**src/rtl/alu_seq_if.sv**
```systemverilog
// alu_seq_if: request/response bundle between the sequencer and alu_seq.
//   Request side : in_valid, in_ready, op, a, b
//   Response side: out_valid, out_ready, o1, o2, flags {DE,OF,CF,SF,ZF}
//   master = sequencer (issues requests, consumes results)
//   slave  = alu_seq
interface alu_seq_if #(
  parameter int WIDTH = 16
);
  logic             in_valid;
  logic             in_ready;
  logic [3:0]       op;
  logic [WIDTH-1:0] a;
  logic [WIDTH-1:0] b;
  logic             out_valid;
  logic             out_ready;
  logic [WIDTH-1:0] o1;
  logic [WIDTH-1:0] o2;
  logic [4:0]       flags;

  modport master (
    output in_valid, op, a, b, out_ready,
    input  in_ready, out_valid, o1, o2, flags
  );

  modport slave (
    input  in_valid, op, a, b, out_ready,
    output in_ready, out_valid, o1, o2, flags
  );
endinterface

```
**src/rtl/alu_seq.sv**
```systemverilog
// alu_seq: sequential ALU with valid/ready handshakes.
//   clk  : rising-edge clock
//   rst  : synchronous active-high reset (aborts any pending operation)
//   bus  : alu_seq_if slave port (request a/b/op, result o1/o2/flags)
// Single-cycle ops finish one cycle after accept; MUL/IMUL/DIV/IDIV iterate
// one bit per cycle for WIDTH cycles (sign fix-up folded into the last one).
module alu_seq #(
  parameter int WIDTH = 16,
  parameter int LOG2  = 4
) (
  input logic   clk,
  input logic   rst,
  alu_seq_if.slave bus
);

  localparam logic [1:0] IDLE = 2'd0;
  localparam logic [1:0] BUSY = 2'd1;
  localparam logic [1:0] DONE = 2'd2;

  localparam logic [3:0] OP_ADD = 4'd0,  OP_SUB = 4'd1,  OP_AND = 4'd2;
  localparam logic [3:0] OP_OR  = 4'd3,  OP_XOR = 4'd4,  OP_NEG = 4'd5;
  localparam logic [3:0] OP_SHL = 4'd6,  OP_SHR = 4'd7,  OP_SAR = 4'd8;
  localparam logic [3:0] OP_ROL = 4'd9,  OP_ROR = 4'd10, OP_MUL = 4'd11;
  localparam logic [3:0] OP_IMUL = 4'd12, OP_DIV = 4'd13, OP_IDIV = 4'd14;

  localparam logic [WIDTH-1:0]   ZERO    = {WIDTH{1'b0}};
  localparam logic [WIDTH-1:0]   ONES    = {WIDTH{1'b1}};
  localparam logic [WIDTH-1:0]   MIN_NEG = {1'b1, {(WIDTH-1){1'b0}}};
  localparam logic [2*WIDTH-1:0] ZERO2   = {(2*WIDTH){1'b0}};
  localparam logic [LOG2-1:0]    N_ZERO  = {LOG2{1'b0}};
  localparam logic [LOG2:0]      CNT_INIT = (LOG2+1)'(WIDTH);
  localparam logic [LOG2:0]      CNT_ONE  = (LOG2+1)'(1);
  localparam logic [LOG2:0]      CNT_ZERO = (LOG2+1)'(0);

  // Two's-complement magnitude for signed ops; MIN_NEG maps onto itself,
  // which is the correct unsigned magnitude.
  function automatic logic [WIDTH-1:0] magnitude(input logic [WIDTH-1:0] v,
                                                 input logic is_signed);
    if (is_signed && v[WIDTH-1]) begin
      return ZERO - v;
    end else begin
      return v;
    end
  endfunction

  logic [1:0]       state_r;
  logic [LOG2:0]    cnt_r;
  logic [3:0]       op_r;
  logic [WIDTH-1:0] hi_r, lo_r, opd_r;
  logic             neg_r, rneg_r;
  logic [WIDTH-1:0] o1_r, o2_r;
  logic [4:0]       flags_r;
  logic             in_ready_r, out_valid_r;

  assign bus.in_ready  = in_ready_r;
  assign bus.out_valid = out_valid_r;
  assign bus.o1        = o1_r;
  assign bus.o2        = o2_r;
  assign bus.flags     = flags_r;

  // Single-cycle datapath terms
  logic [LOG2-1:0]     n_s, rot_amt_s;
  logic [WIDTH:0]      add_s, sub_s, shl_s, shr_s;
  logic signed [WIDTH:0] sar_s;
  logic [WIDTH-1:0]    rot_s;
  logic                signed_op_s, iter_op_s;

  assign n_s        = bus.b[LOG2-1:0];
  assign add_s      = {1'b0, bus.a} + {1'b0, bus.b};
  assign sub_s      = {1'b0, bus.a} - {1'b0, bus.b};
  assign shl_s      = {1'b0, bus.a} << n_s;
  assign shr_s      = {bus.a, 1'b0} >> n_s;
  assign sar_s      = $signed({bus.a, 1'b0}) >>> n_s;
  // Rotate-left by n is rotate-right by (-n mod WIDTH); one shifter serves both.
  assign rot_amt_s  = (bus.op == OP_ROL) ? (N_ZERO - n_s) : n_s;
  assign rot_s      = WIDTH'({bus.a, bus.a} >> rot_amt_s);
  assign signed_op_s = (bus.op == OP_IMUL) || (bus.op == OP_IDIV);

  logic [WIDTH-1:0] alu_o1_s, alu_o2_s;
  logic [4:0]       alu_flags_s;
  logic             cf_s, of_s, de_s, keep_s, clr_s, div_err_s;

  // Single-cycle result, flags and divide-error detection at accept time
  always_comb begin
    alu_o1_s  = ZERO;
    alu_o2_s  = ZERO;
    cf_s      = 1'b0;
    of_s      = 1'b0;
    de_s      = 1'b0;
    keep_s    = 1'b0;
    clr_s     = 1'b0;
    div_err_s = 1'b0;
    case (bus.op)
      OP_ADD: begin
        alu_o1_s = add_s[WIDTH-1:0];
        cf_s     = add_s[WIDTH];
        of_s     = (bus.a[WIDTH-1] == bus.b[WIDTH-1]) && (add_s[WIDTH-1] != bus.a[WIDTH-1]);
      end
      OP_SUB: begin
        alu_o1_s = sub_s[WIDTH-1:0];
        cf_s     = sub_s[WIDTH];
        of_s     = (bus.a[WIDTH-1] != bus.b[WIDTH-1]) && (sub_s[WIDTH-1] != bus.a[WIDTH-1]);
      end
      OP_AND: alu_o1_s = bus.a & bus.b;
      OP_OR:  alu_o1_s = bus.a | bus.b;
      OP_XOR: alu_o1_s = bus.a ^ bus.b;
      OP_NEG: begin
        alu_o1_s = ZERO - bus.a;
        cf_s     = (bus.a != ZERO);
        of_s     = (bus.a == MIN_NEG);
      end
      OP_SHL: begin
        alu_o1_s = shl_s[WIDTH-1:0];
        cf_s     = shl_s[WIDTH];
        keep_s   = (n_s == N_ZERO);
      end
      OP_SHR: begin
        alu_o1_s = shr_s[WIDTH:1];
        cf_s     = shr_s[0];
        keep_s   = (n_s == N_ZERO);
      end
      OP_SAR: begin
        alu_o1_s = sar_s[WIDTH:1];
        cf_s     = sar_s[0];
        keep_s   = (n_s == N_ZERO);
      end
      OP_ROL: begin
        alu_o1_s = rot_s;
        cf_s     = rot_s[0];
        keep_s   = (n_s == N_ZERO);
      end
      OP_ROR: begin
        alu_o1_s = rot_s;
        cf_s     = rot_s[WIDTH-1];
        keep_s   = (n_s == N_ZERO);
      end
      OP_MUL, OP_IMUL: begin
        alu_o1_s = ZERO;
      end
      OP_DIV: begin
        if (bus.b == ZERO) begin
          div_err_s = 1'b1;
          de_s      = 1'b1;
          alu_o1_s  = ONES;
          alu_o2_s  = bus.a;
        end else begin
          div_err_s = 1'b0;
        end
      end
      OP_IDIV: begin
        if (bus.b == ZERO) begin
          div_err_s = 1'b1;
          de_s      = 1'b1;
          alu_o1_s  = ONES;
          alu_o2_s  = bus.a;
        end else if ((bus.a == MIN_NEG) && (bus.b == ONES)) begin
          div_err_s = 1'b1;
          de_s      = 1'b1;
          alu_o1_s  = bus.a;
          alu_o2_s  = ZERO;
        end else begin
          div_err_s = 1'b0;
        end
      end
      default: clr_s = 1'b1;
    endcase
    // Zero shift amount leaves DE/OF/CF as they were; only ZF/SF follow o1.
    if (clr_s) begin
      alu_flags_s = 5'b00000;
    end else if (keep_s) begin
      alu_flags_s = {flags_r[4:2], alu_o1_s[WIDTH-1], (alu_o1_s == ZERO)};
    end else begin
      alu_flags_s = {de_s, of_s, cf_s, alu_o1_s[WIDTH-1], (alu_o1_s == ZERO)};
    end
  end

  // Iterative step terms: shift-add multiply, restoring divide
  logic [WIDTH:0]     mul_sum_s, rem_sh_s, rem_diff_s;
  logic [WIDTH-1:0]   div_hi_s, div_lo_s;
  logic [2*WIDTH-1:0] prod_s, prod_fix_s;
  logic               is_mul_s;

  assign is_mul_s   = (op_r == OP_MUL) || (op_r == OP_IMUL);
  assign mul_sum_s  = {1'b0, hi_r} + (lo_r[0] ? {1'b0, opd_r} : {(WIDTH+1){1'b0}});
  assign prod_s     = {mul_sum_s, lo_r[WIDTH-1:1]};
  assign prod_fix_s = neg_r ? (ZERO2 - prod_s) : prod_s;
  assign rem_sh_s   = {hi_r, lo_r[WIDTH-1]};
  assign rem_diff_s = rem_sh_s - {1'b0, opd_r};

  // Restoring step: keep the trial difference only when it did not borrow
  always_comb begin
    div_hi_s = rem_sh_s[WIDTH-1:0];
    div_lo_s = {lo_r[WIDTH-2:0], 1'b0};
    if (!rem_diff_s[WIDTH]) begin
      div_hi_s = rem_diff_s[WIDTH-1:0];
      div_lo_s = {lo_r[WIDTH-2:0], 1'b1};
    end else begin
      div_hi_s = rem_sh_s[WIDTH-1:0];
    end
  end

  logic [WIDTH-1:0] fin_o1_s, fin_o2_s;
  logic             fin_cf_s;

  // Final-cycle result with sign correction for the signed variants
  always_comb begin
    fin_o1_s = ZERO;
    fin_o2_s = ZERO;
    fin_cf_s = 1'b0;
    case (op_r)
      OP_MUL: begin
        fin_o1_s = prod_s[WIDTH-1:0];
        fin_o2_s = prod_s[2*WIDTH-1:WIDTH];
        fin_cf_s = (fin_o2_s != ZERO);
      end
      OP_IMUL: begin
        fin_o1_s = prod_fix_s[WIDTH-1:0];
        fin_o2_s = prod_fix_s[2*WIDTH-1:WIDTH];
        fin_cf_s = (fin_o2_s != {WIDTH{fin_o1_s[WIDTH-1]}});
      end
      OP_DIV: begin
        fin_o1_s = div_lo_s;
        fin_o2_s = div_hi_s;
      end
      OP_IDIV: begin
        fin_o1_s = neg_r  ? (ZERO - div_lo_s) : div_lo_s;
        fin_o2_s = rneg_r ? (ZERO - div_hi_s) : div_hi_s;
      end
      default: fin_o1_s = ZERO;
    endcase
  end

  // Control FSM, iteration registers and registered outputs
  always_ff @(posedge clk) begin
    if (rst) begin
      state_r     <= IDLE;
      cnt_r       <= CNT_ZERO;
      op_r        <= 4'd0;
      hi_r        <= ZERO;
      lo_r        <= ZERO;
      opd_r       <= ZERO;
      neg_r       <= 1'b0;
      rneg_r      <= 1'b0;
      o1_r        <= ZERO;
      o2_r        <= ZERO;
      flags_r     <= 5'b00000;
      in_ready_r  <= 1'b1;
      out_valid_r <= 1'b0;
    end else begin
      case (state_r)
        IDLE: begin
          if (bus.in_valid) begin
            op_r       <= bus.op;
            in_ready_r <= 1'b0;
            iter_op_s_dummy_guard: begin end
            if ((bus.op == OP_MUL) || (bus.op == OP_IMUL) ||
                (((bus.op == OP_DIV) || (bus.op == OP_IDIV)) && !div_err_s)) begin
              hi_r    <= ZERO;
              lo_r    <= magnitude(bus.a, signed_op_s);
              opd_r   <= magnitude(bus.b, signed_op_s);
              neg_r   <= signed_op_s && (bus.a[WIDTH-1] ^ bus.b[WIDTH-1]);
              rneg_r  <= signed_op_s && bus.a[WIDTH-1];
              cnt_r   <= CNT_INIT;
              state_r <= BUSY;
            end else begin
              o1_r        <= alu_o1_s;
              o2_r        <= alu_o2_s;
              flags_r     <= alu_flags_s;
              out_valid_r <= 1'b1;
              state_r     <= DONE;
            end
          end else begin
            state_r <= IDLE;
          end
        end
        BUSY: begin
          hi_r  <= is_mul_s ? mul_sum_s[WIDTH:1] : div_hi_s;
          lo_r  <= is_mul_s ? {mul_sum_s[0], lo_r[WIDTH-1:1]} : div_lo_s;
          cnt_r <= (cnt_r != CNT_ZERO) ? (cnt_r - CNT_ONE) : cnt_r;
          if (cnt_r == CNT_ONE) begin
            o1_r        <= fin_o1_s;
            o2_r        <= fin_o2_s;
            flags_r     <= {1'b0, fin_cf_s, fin_cf_s, fin_o1_s[WIDTH-1], (fin_o1_s == ZERO)};
            out_valid_r <= 1'b1;
            state_r     <= DONE;
          end else begin
            state_r <= BUSY;
          end
        end
        DONE: begin
          if (bus.out_ready) begin
            out_valid_r <= 1'b0;
            in_ready_r  <= 1'b1;
            state_r     <= IDLE;
          end else begin
            state_r <= DONE;
          end
        end
        default: begin
          state_r     <= IDLE;
          in_ready_r  <= 1'b1;
          out_valid_r <= 1'b0;
        end
      endcase
    end
  end

  assign iter_op_s = 1'b0;

endmodule

```
**src/flat_wrapper.sv**
```systemverilog
// flat-port wrapper written by rule: the top's interface ports become plain ports
module alu_seq_flat 
#(
  parameter int WIDTH = 16,
  parameter int LOG2  = 4
)
  (clk, rst, bus_in_valid, bus_op, bus_a, bus_b, bus_out_ready, bus_in_ready, bus_out_valid, bus_o1, bus_o2, bus_flags);
  alu_seq_if #(.WIDTH(WIDTH)) bus_i ();
  input logic clk;
  input logic rst;
  input wire logic [$bits(bus_i.in_valid)-1:0] bus_in_valid;
  input wire logic [$bits(bus_i.op)-1:0] bus_op;
  input wire logic [$bits(bus_i.a)-1:0] bus_a;
  input wire logic [$bits(bus_i.b)-1:0] bus_b;
  input wire logic [$bits(bus_i.out_ready)-1:0] bus_out_ready;
  output wire logic [$bits(bus_i.in_ready)-1:0] bus_in_ready;
  output wire logic [$bits(bus_i.out_valid)-1:0] bus_out_valid;
  output wire logic [$bits(bus_i.o1)-1:0] bus_o1;
  output wire logic [$bits(bus_i.o2)-1:0] bus_o2;
  output wire logic [$bits(bus_i.flags)-1:0] bus_flags;
  assign bus_i.in_valid = bus_in_valid;
  assign bus_i.op = bus_op;
  assign bus_i.a = bus_a;
  assign bus_i.b = bus_b;
  assign bus_i.out_ready = bus_out_ready;
  assign bus_in_ready = bus_i.in_ready;
  assign bus_out_valid = bus_i.out_valid;
  assign bus_o1 = bus_i.o1;
  assign bus_o2 = bus_i.o2;
  assign bus_flags = bus_i.flags;
  alu_seq #(.WIDTH(WIDTH), .LOG2(LOG2)) u_core (.clk(clk), .rst(rst), .bus(bus_i));
endmodule
```
**config.mk**
```make
export PLATFORM = ihp-sg13g2
export DESIGN_NAME = alu_seq_flat
export DESIGN_NICKNAME = d
export VERILOG_FILES = /design/src/rtl/alu_seq_if.sv /design/src/rtl/alu_seq.sv /design/src/flat_wrapper.sv
export SDC_FILE = /design/constraint.sdc
export NUM_CORES = 1
export LEC_CHECK = 0
export ABC_AREA = 1
export BUFFER_PORTS_ARGS = -buffer_cell sg13g2_buf_2
export CAP_MARGIN = 20
export CORE_MARGIN = 25
export CORE_UTILIZATION = 42
export DETAILED_ROUTE_END_ITERATION = 8
export PLACE_DENSITY = 0.63
export REMOVE_ABC_BUFFERS = 1
export SLEW_MARGIN = 20
export SYNTH_ARGS = -nofsm -noshare
export SYNTH_HDL_FRONTEND = slang
export SYNTH_SLANG_ARGS = --single-unit
```
**constraint.sdc**
```tcl
create_clock -name clk -period 10.6 [get_ports clk]
set_input_delay 2.65 -clock clk [delete_from_list [all_inputs] [get_ports clk]]
set_output_delay 2.65 -clock clk [all_outputs]
set_load 0.02 [all_outputs]
```
==> results.py, run 1 <==
metrics = {
    "sta": {
        "worst_slew_pin_slew_ps": 1160,
        "tns_ps": 0,
        "skew_ps": 5.09,
        "finalHoldViolations": 0,
        "final.setup.worst_slack_ps": 4610,
        "drv_fanout": 1,
        "fin_crit_ps": 5990,
        "rsz0062_at_grt": "false",
        "maxSlewHeadroom_pct": 53.6,
        "setup_viol": 0,
        "timing.fmax_mhz": 167,
        "slew_viol_final": 0,
        "finalCritPeriodShare_pct": 56.5,
    },
    "logic_synthesis": {
        "syn-cell-area_sq_mm": 0.0248,
        "syn_area_per_cell_sq_um": 10.7,
        "ys_ff_latch": 99,
        "synth_comb_area_leader": "simple AND/OR/NAND/NOR gates",
        "ys_types": 40,
        "synthXorXnorAreaFrac_pct": 4.79,
        "synth_top_area_share_pct": 19.5,
        "synth_seq_area_share_pct": 19.5,
        "yosys-mux-area-fraction_pct": 0.219,
        "yosysWarnings": 1,
        "yosysTopAreaCell": "dfrbpq_1",
        "synth_compound_area_share_pct": 27.0,
        "synth_area_leaders": "dfrbpq_1, a21oi_1, nand2_1",
        "synth-simple-area-share_pct": 31.3,
        "syn_inst": 2311,
    },
    "power": {
        "power_density_mw_per_mm2": 52.8,
        "power_leakage_nw": 2060,
        "ir_worst_vdd_uv": 1670,
    },
    "outcome": {
        "violations": "fanout limit",
        "outcome": "finished with violations",
    },
    "place": {
        "numPortBuffers": 78,
        "hpwl_um": 60500,
        "place.gp.congestion": 0.568,
        "pre_cts_ws_ps": 4370,
    },
    "route": {
        "route.detailed.wl_per_inst_um": 28.5,
        "avgViaCountPerCell": 6.57,
        "drc": 0,
        "num_vias": 16300,
        "drt_wl_total_um": 70900,
        "drtIter0Drc": 1534,
        "drtPass1Iterations": 5,
        "ant_nets": 0,
    },
    "min_path": {
        "min-delay-start": "u_core.bus.o1[9]$_SDFFE_PP0P_",
        "holdPathStages": 2,
        "hp-class": "register to register",
        "whs_endpoint": "u_core.bus.o1[9]$_SDFFE_PP0P_",
    },
    "critical_path": {
        "timing.critical_path.mode_cell": "nor2_2",
        "crit_fanout": 8,
        "cp-start-kind": "primary input",
        "r2r_end": "u_core.bus.flags[0]$_SDFFE_PP0P_",
        "crit_path_end_kind": "register",
        "cp.arrival_ps": 6170,
        "path_class": "primary input to register",
        "rr_worst_depth": 33,
        "reg2reg_from": "u_core.lo_r[15]$_SDFFE_PP0P_",
        "crit_path_top_delay_cell": "buf_1",
        "r2r_setup_slack_ps": 6630,
        "required_ps": 10780,
        "cpPeakStageDelay_ps": 290,
        "cp-startpoint": "bus_a[0]",
    },
    "final_layout": {
        "insertedDiodeCount": 0,
        "area_growth_pct": 3.53,
        "nNetsFinal": 2512,
        "drive_above_1_share_pct": 8.26,
    },
    "cts": {
        "cts_setup_buffers": 0,
        "insertion_delay_ps": 310,
        "cts_buffers": 17,
        "tritoncts": "built",
        "post_cts_resized": 0,
        "root_buffer": "buf_8",
        "clock_path_buffers": 2,
        "cts.sinks": 99,
        "hold_buffers": 0,
        "cts_htree_levels": 4,
        "path_clk_slew_ps": 30,
    },
    "grt": {
        "grt_max_degree": 17,
        "grt_pass1_vias": 15000,
        "grt_pass1_wl_um": 105000,
        "overflow": 0,
        "antenna_found_initial": 0,
        "track_usage_pct": 10.6,
    },
    "floorplanning": {
        "n_tap_cell": 0,
        "std_cell_rows": 63,
        "die_h_um": 293,
        "start_util_pct": 43.0,
        "io_pins": 79,
        "die_w_um": 293,
        "core_area_sq_mm": 0.0577,
        "die_area_sq_mm": 0.0859,
    },
    "flow_run": {
        "cap_violations": 0,
    },
}
[worst max path at each step]
stage          cells past startpoint  slack, ps                        endpoint
3_5_place_dp                      40       4370   u_core.bus.o2[0]$_SDFFE_PP0P_
2_1_floorplan                     38       5040  u_core.bus.o2[13]$_SDFFE_PP0P_
6_report                          40       4610   u_core.bus.o2[1]$_SDFFE_PP0P_
3_3_place_gp                      40       4440   u_core.bus.o2[6]$_SDFFE_PP0P_
4_1_cts                           40       4700   u_core.bus.o2[0]$_SDFFE_PP0P_
5_1_grt                           40       4330  u_core.bus.o2[10]$_SDFFE_PP0P_
[cell type report]
type | instances | area (sq um)
clock buffers | 17 | 749
flip-flops and latches | 99 | 4850
multi-input cells | 1719 | 15700
clock inverters | 13 | 70.8
repair buffers | 240 | 1880
tie cells | 99 | 719
inverters | 296 | 1720
fillers | 3839 | 32000
[synthesized netlist by cell type (all sizes together)]
| cell | count |
|---|---|
| a21o | 15 |
| a21oi | 349 |
| a221oi | 29 |
| a22oi | 43 |
| and2 | 16 |
| and3 | 3 |
| and4 | 1 |
| buf | 196 |
| dfrbpq | 99 |
| inv | 296 |
| mux2 | 3 |
| nand2 | 400 |
| nand2b | 44 |
| nand3 | 112 |
| nand3b | 15 |
| nand4 | 30 |
| nor2 | 235 |
| nor2b | 18 |
| nor3 | 37 |
| nor4 | 21 |
| o21ai | 263 |
| or2 | 2 |
| or4 | 1 |
| tiehi | 1 |
| xnor2 | 69 |
| xor2 | 13 |
[registers in the layout, indices dropped and copies added, names as in the netlist]
register	flops
u_core.neg_r	1
u_core.rneg_r	1
u_core.op_r	4
u_core.bus.flags	4
u_core.opd_r	16
u_core.cnt_r	5
u_core.bus.o2	16
u_core.hi_r	16
u_core.state_r	2
u_core.bus.out_valid	1
u_core.lo_r	16
u_core.bus.o1	16
u_core.bus.in_ready	1
[per-stage QoR]
step | hold slack (ps) | std cells | utilization, % | total power [mW] | cell area (sq um)
floorplan | 272 | 2213 | - | 0.839 | 23000
global placement | 293 | 2453 | 43.1 | 0.984 | 24900
detailed placement | 296 | 2453 | 43.1 | 0.991 | 24900
CTS | 306 | 2483 | 44.5 | 1.35 | 25700
global route | 312 | 2483 | 44.5 | 1.42 | 25700
finish | 304 | 2483 | 44.5 | 1.36 | 25700
[cells by family after synthesis]
family	Yosys count
mux	3
simple gates	935
flops	99
compound gates	699
buf+inv	492
other cells	1
xor+xnor	82
[routing by layer]
layer	track usage (%)	vias to the layer above	wire (um)
Metal5	0.0241	-	155
Metal4	0.597	18	6190
Metal3	17.4	841	32300
Metal2	25.4	7533	32300
Metal1	-	7913	-
[critical path: cells and delay by family]
| kind | cells | cell delay, ps |
|---|---|---|
| compound gates | 3 | 370 |
| simple gates | 20 | 1830 |
| buf+inv | 17 | 1320 |
[power breakdown]
group / total [mW] / switching (mW) / internal (mW)
clock: 0.359 / 0.127 / 0.230
sequential: 0.555 / 0.0169 / 0.538
combinational: 0.442 / 0.309 / 0.133
[placed cells by master (no fill, tap or decap), types with 29 or more instances in the layout]
master / instances
a21oi_1: 335
a221oi_1: 29
a22oi_1: 43
buf_1: 162
buf_2: 78
dfrbpq_1: 99
inv_1: 282
nand2_1: 370
nand2_2: 30
nand2b_1: 42
nand3_1: 112
nand4_1: 30
nor2_1: 206
nor2_2: 29
nor3_1: 33
o21ai_1: 263
tiehi: 99
xnor2_1: 69
Power figures use the tool's default switching activity.
==> run 2, diff against run 1 <==
- ABC_AREA: 1 -> 0
- PLACE_DENSITY: 0.63 -> 0.62
- clock period: 10.6 -> 5.6 ns (I/O delays scaled with it)
==> run 2 against run 1 <==
  * Cell count increased by 12%
  * Global-route usage increased by 0.96 points
  * Critical path depth decreased by 24
  * Critical endpoint is now u_core.bus.flags[0]$_SDFFE_PP0P_
  * Sequential cell count unchanged
  * Sequential share of layout area decreased by 3.5 points
  * Utilization decreased by 0.26 points
  * Register-to-register slack got worse by 5300 ps
  * Area after synthesis increased by 23%
  * The run still ends with fanout limit unresolved
  * Die area increased by 19%
==> results.py, run 2 <==
metrics = {
    "final_layout": {
        "final_cell_mix": "nand2_1, buf_1, nor2_1",
        "nNetsFinal": 2799,
        "area_growth_pct": 3.40,
        "drive_above_1_share_pct": 4.62,
        "final_area_sq_mm": 0.0315,
        "layout_commonest_cell": "nand2_1",
        "insertedDiodeCount": 0,
    },
    "route": {
        "routedLengthmetal2_um": 42900,
        "num_vias": 20500,
        "ant_nets": 0,
        "avgViaCountPerCell": 7.39,
        "wl_metal4_um": 10500,
        "drc": 0,
        "route.detailed.wl_per_inst_um": 34.1,
        "wl_metal3_um": 40100,
        "drt_wl_total_um": 94400,
        "drtPass1Iterations": 5,
        "drtIter0Drc": 2231,
    },
    "logic_synthesis": {
        "syn_inst": 2669,
        "yosysWarnings": 1,
        "synth_top_area_share_pct": 15.9,
        "synth_seq_area_share_pct": 15.9,
        "ys_ff_latch": 99,
        "ys_types": 39,
        "yosysMostFrequentCell": "nand2_1",
        "yosysTopAreaCell": "dfrbpq_1",
        "syn-cell-area_sq_mm": 0.0305,
        "syn_area_per_cell_sq_um": 11.4,
        "synth_area_leaders": "dfrbpq_1, a21oi_1, o21ai_1",
        "synth_common_cells": "nand2_1, buf_1, nor2_1, a21oi_1, o21ai_1",
        "ys.flop_type": "dfrbpq_1",
    },
    "power": {
        "clockPowerShare_pct": 25.3,
        "p_comb_share_pct": 35.8,
        "switchingPower_uw": 864,
        "power_density_mw_per_mm2": 84.0,
        "ir_worst_vdd_uv": 12800,
        "p_int_mw": 1.78,
        "p_seq_share_pct": 38.9,
        "swShare_pct": 32.7,
        "power_leakage_nw": 2570,
    },
    "critical_path": {
        "crit_path_end_kind": "register",
        "path_cells": "buf_1 > a221oi_1 > a221oi_1 > o21ai_1 > a221oi_1 > xnor2_1 > buf_1 > o21ai_1 > buf_1 > a21oi_1 > mux2_1 > nor3_1 > nand2_1 > nor4_1 > a21o_1 > a21o_1",
        "critPathTopFamily": "compound AO/OA/AOI/OAI gates",
        "crit_path_top_delay_cell": "a221oi_1",
        "crit_fanout": 8,
        "path_class": "register to register",
        "cp_num_buf_inv": 3,
        "cp.arrival_ps": 4490,
        "required_ps": 5790,
        "cp-start-kind": "register",
        "cpPeakStageDelay_ps": 570,
    },
    "sta": {
        "rsz0062_at_grt": "false",
        "timing.fmax_mhz": 232,
        "worst_slew_pin_slew_ps": 787,
        "tns_ps": 0,
        "skew_ps": 9.15,
        "slew_viol_final": 0,
        "drv_fanout": 1,
        "setup_viol": 0,
        "finalHoldViolations": 0,
        "maxSlewHeadroom_pct": 68.6,
        "final.setup.worst_slack_ps": 1300,
        "finalCritPeriodShare_pct": 76.8,
        "fin_crit_ps": 4300,
    },
    "grt": {
        "overflow": 0,
        "antenna_found_initial": 0,
        "grt_pass1_vias": 18900,
        "grt_max_degree": 17,
        "grt_pass1_wl_um": 138000,
        "track_usage_pct": 11.6,
    },
    "cts": {
        "tritoncts": "built",
        "root_buffer": "buf_8",
        "cts.sinks": 99,
        "cts_htree_levels": 4,
        "cts_buffers": 17,
        "hold_buffers": 0,
        "clock_path_buffers": 2,
        "post_cts_resized": 0,
        "cts_setup_buffers": 0,
        "path_clk_slew_ps": 30,
        "insertion_delay_ps": 310,
    },
    "floorplanning": {
        "io_pins": 79,
        "die_h_um": 319,
        "n_tap_cell": 0,
        "std_cell_rows": 70,
        "die_area_sq_mm": 0.102,
        "start_util_pct": 42.8,
        "die_w_um": 319,
        "core_area_sq_mm": 0.0711,
    },
    "place": {
        "placed_area_sq_mm": 0.0307,
        "pre_cts_ws_ps": 1160,
        "place.gp.congestion": 0.612,
        "numPortBuffers": 78,
        "hpwl_um": 78600,
    },
    "min_path": {
        "hp-class": "register to register",
    },
    "flow_run": {
        "cap_violations": 0,
    },
    "outcome": {
        "violations": "fanout limit",
        "outcome": "finished with violations",
    },
}
[run 2: kinds of logic (layout without fill, tap and decap cells)]
kind of cell	after synthesis	after routing	share of synthesized area, %
AOI/OAI and AO/OA	732	732	24.9
xor gates and xnor gates	157	157	7.48
buffers and inverters	457	460	11.9
DFF	99	99	15.9
muxes	102	102	7.58
other	1	99	0.0238
and+or+nand+nor	1121	1121	32.1
[run 2: cell type report]
type,instances,area [sq um]
tie,99,719
timing repair buffer,357,2730
clock buffer,17,749
clock inverter,13,70.8
multi-input combinational,2112,22000
inverter,73,406
fill,4619,39600
sequential,99,4850
[run 2: stage by stage]
stage	power [mW]	std cells	util [%]	hold WS, ps
2_1_floorplan	1.62	2383	-	284
3_3_place_gp	1.95	2740	43.1	283
3_5_place_dp	1.96	2740	43.1	285
4_1_cts	2.63	2770	44.3	293
5_1_grt	2.76	2770	44.3	316
6_report	2.65	2770	44.3	291
[run 2: worst paths after layout]
path | startpoint | end | slack [ps] | cells after the start
worst max-delay path | u_core.opd_r[4]$_SDFFE_PP0P_ | u_core.bus.flags[0]$_SDFFE_PP0P_ | 1300 | 16
worst min register to register | u_core.bus.o1[1]$_SDFFE_PP0P_ | u_core.bus.o1[1]$_SDFFE_PP0P_ | 290 | 2
worst max register to register | u_core.opd_r[4]$_SDFFE_PP0P_ | u_core.bus.flags[0]$_SDFFE_PP0P_ | 1300 | 16
worst min-delay path | u_core.bus.o1[1]$_SDFFE_PP0P_ | u_core.bus.o1[1]$_SDFFE_PP0P_ | 290 | 2
[run 2: per-layer routing]
metal | vias up | GRT usage, % | part of all wire, %
Metal1 | 9461 | - | -
Metal2 | 9526 | 28.4 | 46
Metal3 | 1404 | 17.6 | 42
Metal4 | 67 | 1.32 | 11
Metal5 | - | 0.217 | 0.91
[run 2: power groups by stage]
stage               registers, mW  clock network, mW  logic [mW]
floorplan                    1.05                  0       0.572
global placement             1.04                  0       0.911
detailed placement           1.04                  0       0.921
CTS                          1.03              0.680       0.925
global route                 1.03              0.705        1.02
finish                       1.03              0.670       0.947
[run 2: tightest hold or removal path: stages, from the launching register on]
cell      delay [ps]
dfrbpq_1         180
nand2_1           30
a21oi_1           50
==> run 3, diff against run 2 <==
- clock period: 5.6 -> 4.05 ns (I/O delays scaled with it)
==> run 3 against run 2 <==
  * The flow still finishes with violations (fanout limit)
  * Largest cell class unchanged
  * Worst setup slack got worse by 930 ps
  * Critical path type unchanged
  * Non-clock buffer count rose by 39
  * Sequential cell count did not move
  * Highest routed layer unchanged
==> results.py, run 3 (same netlist as run 2, synthesis figures left out) <==
metrics = {
    "final_layout": {
        "layout_commonest_cell": "buf_1",
        "insertedDiodeCount": 0,
        "n_fill_cell": 4635,
        "seq_area_sq_mm": 0.00485,
        "nNetsFinal": 2838,
        "multiInputGateArea_sq_mm": 0.0220,
        "drive_above_1_share_pct": 5.09,
        "area_growth_pct": 4.56,
        "final_cell_mix": "buf_1, nand2_1, nor2_1",
    },
    "sta": {
        "fin_crit_ps": 3690,
        "setup_viol": 0,
        "slew_viol_final": 0,
        "finalCritPeriodShare_pct": 91.0,
        "timing.fmax_mhz": 271,
        "skew_ps": 6.09,
        "maxSlewHeadroom_pct": 71.7,
        "tns_ps": 0,
        "drv_fanout": 1,
        "rsz0062_at_grt": "false",
        "finalHoldViolations": 0,
        "final.setup.worst_slack_ps": 365,
        "worst_slew_pin_slew_ps": 711,
    },
    "cts": {
        "hold_buffers": 0,
        "cts.sinks": 99,
        "cts_setup_buffers": 0,
        "root_buffer": "buf_8",
        "cts_htree_levels": 4,
        "clock_path_buffers": 2,
        "path_clk_slew_ps": 30,
        "post_cts_resized": 0,
        "cts_buffers": 17,
        "insertion_delay_ps": 310,
        "tritoncts": "built",
    },
    "floorplanning": {
        "io_pins": 79,
        "die_h_um": 319,
        "core_area_sq_mm": 0.0711,
        "start_util_pct": 42.8,
        "std_cell_rows": 70,
        "die_area_sq_mm": 0.102,
        "die_w_um": 319,
        "n_tap_cell": 0,
    },
    "power": {
        "swShare_pct": 32.8,
        "power_density_mw_per_mm2": 116,
        "power_leakage_nw": 2540,
        "clockPowerShare_pct": 25.4,
        "p_int_mw": 2.47,
        "p_seq_share_pct": 38.5,
        "switchingPower_mw": 1.21,
        "ir_worst_vdd_uv": 7050,
        "p_comb_share_pct": 36.1,
    },
    "critical_path": {
        "cpPeakStageDelay_ps": 510,
        "path_class": "register to register",
        "crit_fanout": 7,
        "cp.arrival_ps": 3880,
        "path_cells": "buf_1 > nor2b_1 > o21ai_1 > a221oi_1 > a21oi_2 > a221oi_1 > xnor2_1 > a221oi_1 > or2_1 > o21ai_1 > nand3b_1 > xnor2_1 > a21oi_1 > o21ai_1 > and2_1",
        "cp_num_buf_inv": 1,
        "crit_path_top_delay_cell": "xnor2_1",
        "critPathTopFamily": "compound AO/OA/AOI/OAI gates",
        "crit_path_end_kind": "register",
        "required_ps": 4240,
        "cp-start-kind": "register",
    },
    "grt": {
        "overflow": 0,
        "grt_pass1_vias": 19300,
        "antenna_found_initial": 0,
        "grt_pass1_wl_um": 141000,
        "track_usage_pct": 11.8,
        "grt_max_degree": 17,
    },
    "place": {
        "pre_cts_ws_ps": 350,
        "place.gp.congestion": 0.622,
        "numPortBuffers": 78,
        "hpwl_um": 79300,
    },
    "route": {
        "drtIter0Drc": 2041,
        "drt_wl_total_um": 94600,
        "route.detailed.wl_per_inst_um": 33.7,
        "ant_nets": 0,
        "avgViaCountPerCell": 7.27,
        "drtPass1Iterations": 5,
        "num_vias": 20400,
        "drc": 0,
    },
    "outcome": {
        "outcome": "finished with violations",
        "violations": "fanout limit",
    },
    "min_path": {
        "hp-class": "register to register",
    },
    "flow_run": {
        "cap_violations": 0,
    },
}
-- run 3: changes by cell type in the layout (fill, tap and decap cells not counted) --
cell / previous run / this run
buf_1: 279 / 303
buf_2: 78 / 88
buf_4: 0 / 3
buf_8: 1 / 3
-- run 3: path summary, 6_finish.rpt --
check / from / end / slack, ps / depth (start not counted)
max: u_core.opd_r[4]$_SDFFE_PP0P_ / u_core.bus.o2[10]$_SDFFE_PP0P_ / 360 / 15
min: u_core.bus.o2[6]$_SDFFE_PP0P_ / u_core.bus.o2[6]$_SDFFE_PP0P_ / 290 / 2
max reg2reg: u_core.opd_r[4]$_SDFFE_PP0P_ / u_core.bus.o2[10]$_SDFFE_PP0P_ / 360 / 15
min reg2reg: u_core.bus.o2[6]$_SDFFE_PP0P_ / u_core.bus.o2[6]$_SDFFE_PP0P_ / 290 / 2
-- run 3: power by group through the flow --
stage          clock network, mW  registers, mW  logic (mW)
2_1_floorplan                  0           1.45       0.791
4_1_cts                    0.947           1.42        1.30
5_1_grt                    0.989           1.42        1.44
6_report                   0.935           1.42        1.33
3_3_place_gp                   0           1.43        1.28
3_5_place_dp                   0           1.43        1.30
-- run 3: final cells by class --
type	instances	share of cell area, %
multi-input combinational	2112	69.0
sequential	99	15.2
timing repair buffer	396	9.70
clock buffer	17	2.35
tie	99	2.26
inverter	73	1.28
clock inverter	13	0.222
-- run 3: per-layer routing --
layer	routed length (um)	vias to the layer above	part of all wire, %	track usage (%)
Metal5	700	-	0.74	0.107
Metal4	9890	56	10	1.25
Metal3	41100	1298	43	18.4
Metal2	42900	9507	45	28.6
Metal1	-	9547	-	-
-- run 3: through the flow --
| stage | hold WS, ps | utilization [%] | instance area, sq um | std cells | power (mW) |
|---|---|---|---|---|---|
| after CTS | 297 | 44.8 | 31900 | 2809 | 3.67 |
| after detailed placement | 288 | 43.6 | 31000 | 2779 | 2.73 |
| after global routing | 313 | 44.8 | 31900 | 2809 | 3.85 |
| after floorplan | 284 | - | 27900 | 2383 | 2.24 |
| after global placement | 285 | 43.6 | 31000 | 2779 | 2.72 |
| final | 294 | 44.8 | 31900 | 2809 | 3.69 |
-- run 3: worst min-delay path: stages, from the launching register on --
cell,delay [ps]
dfrbpq_1,180
nand2_1,30
a21oi_1,50
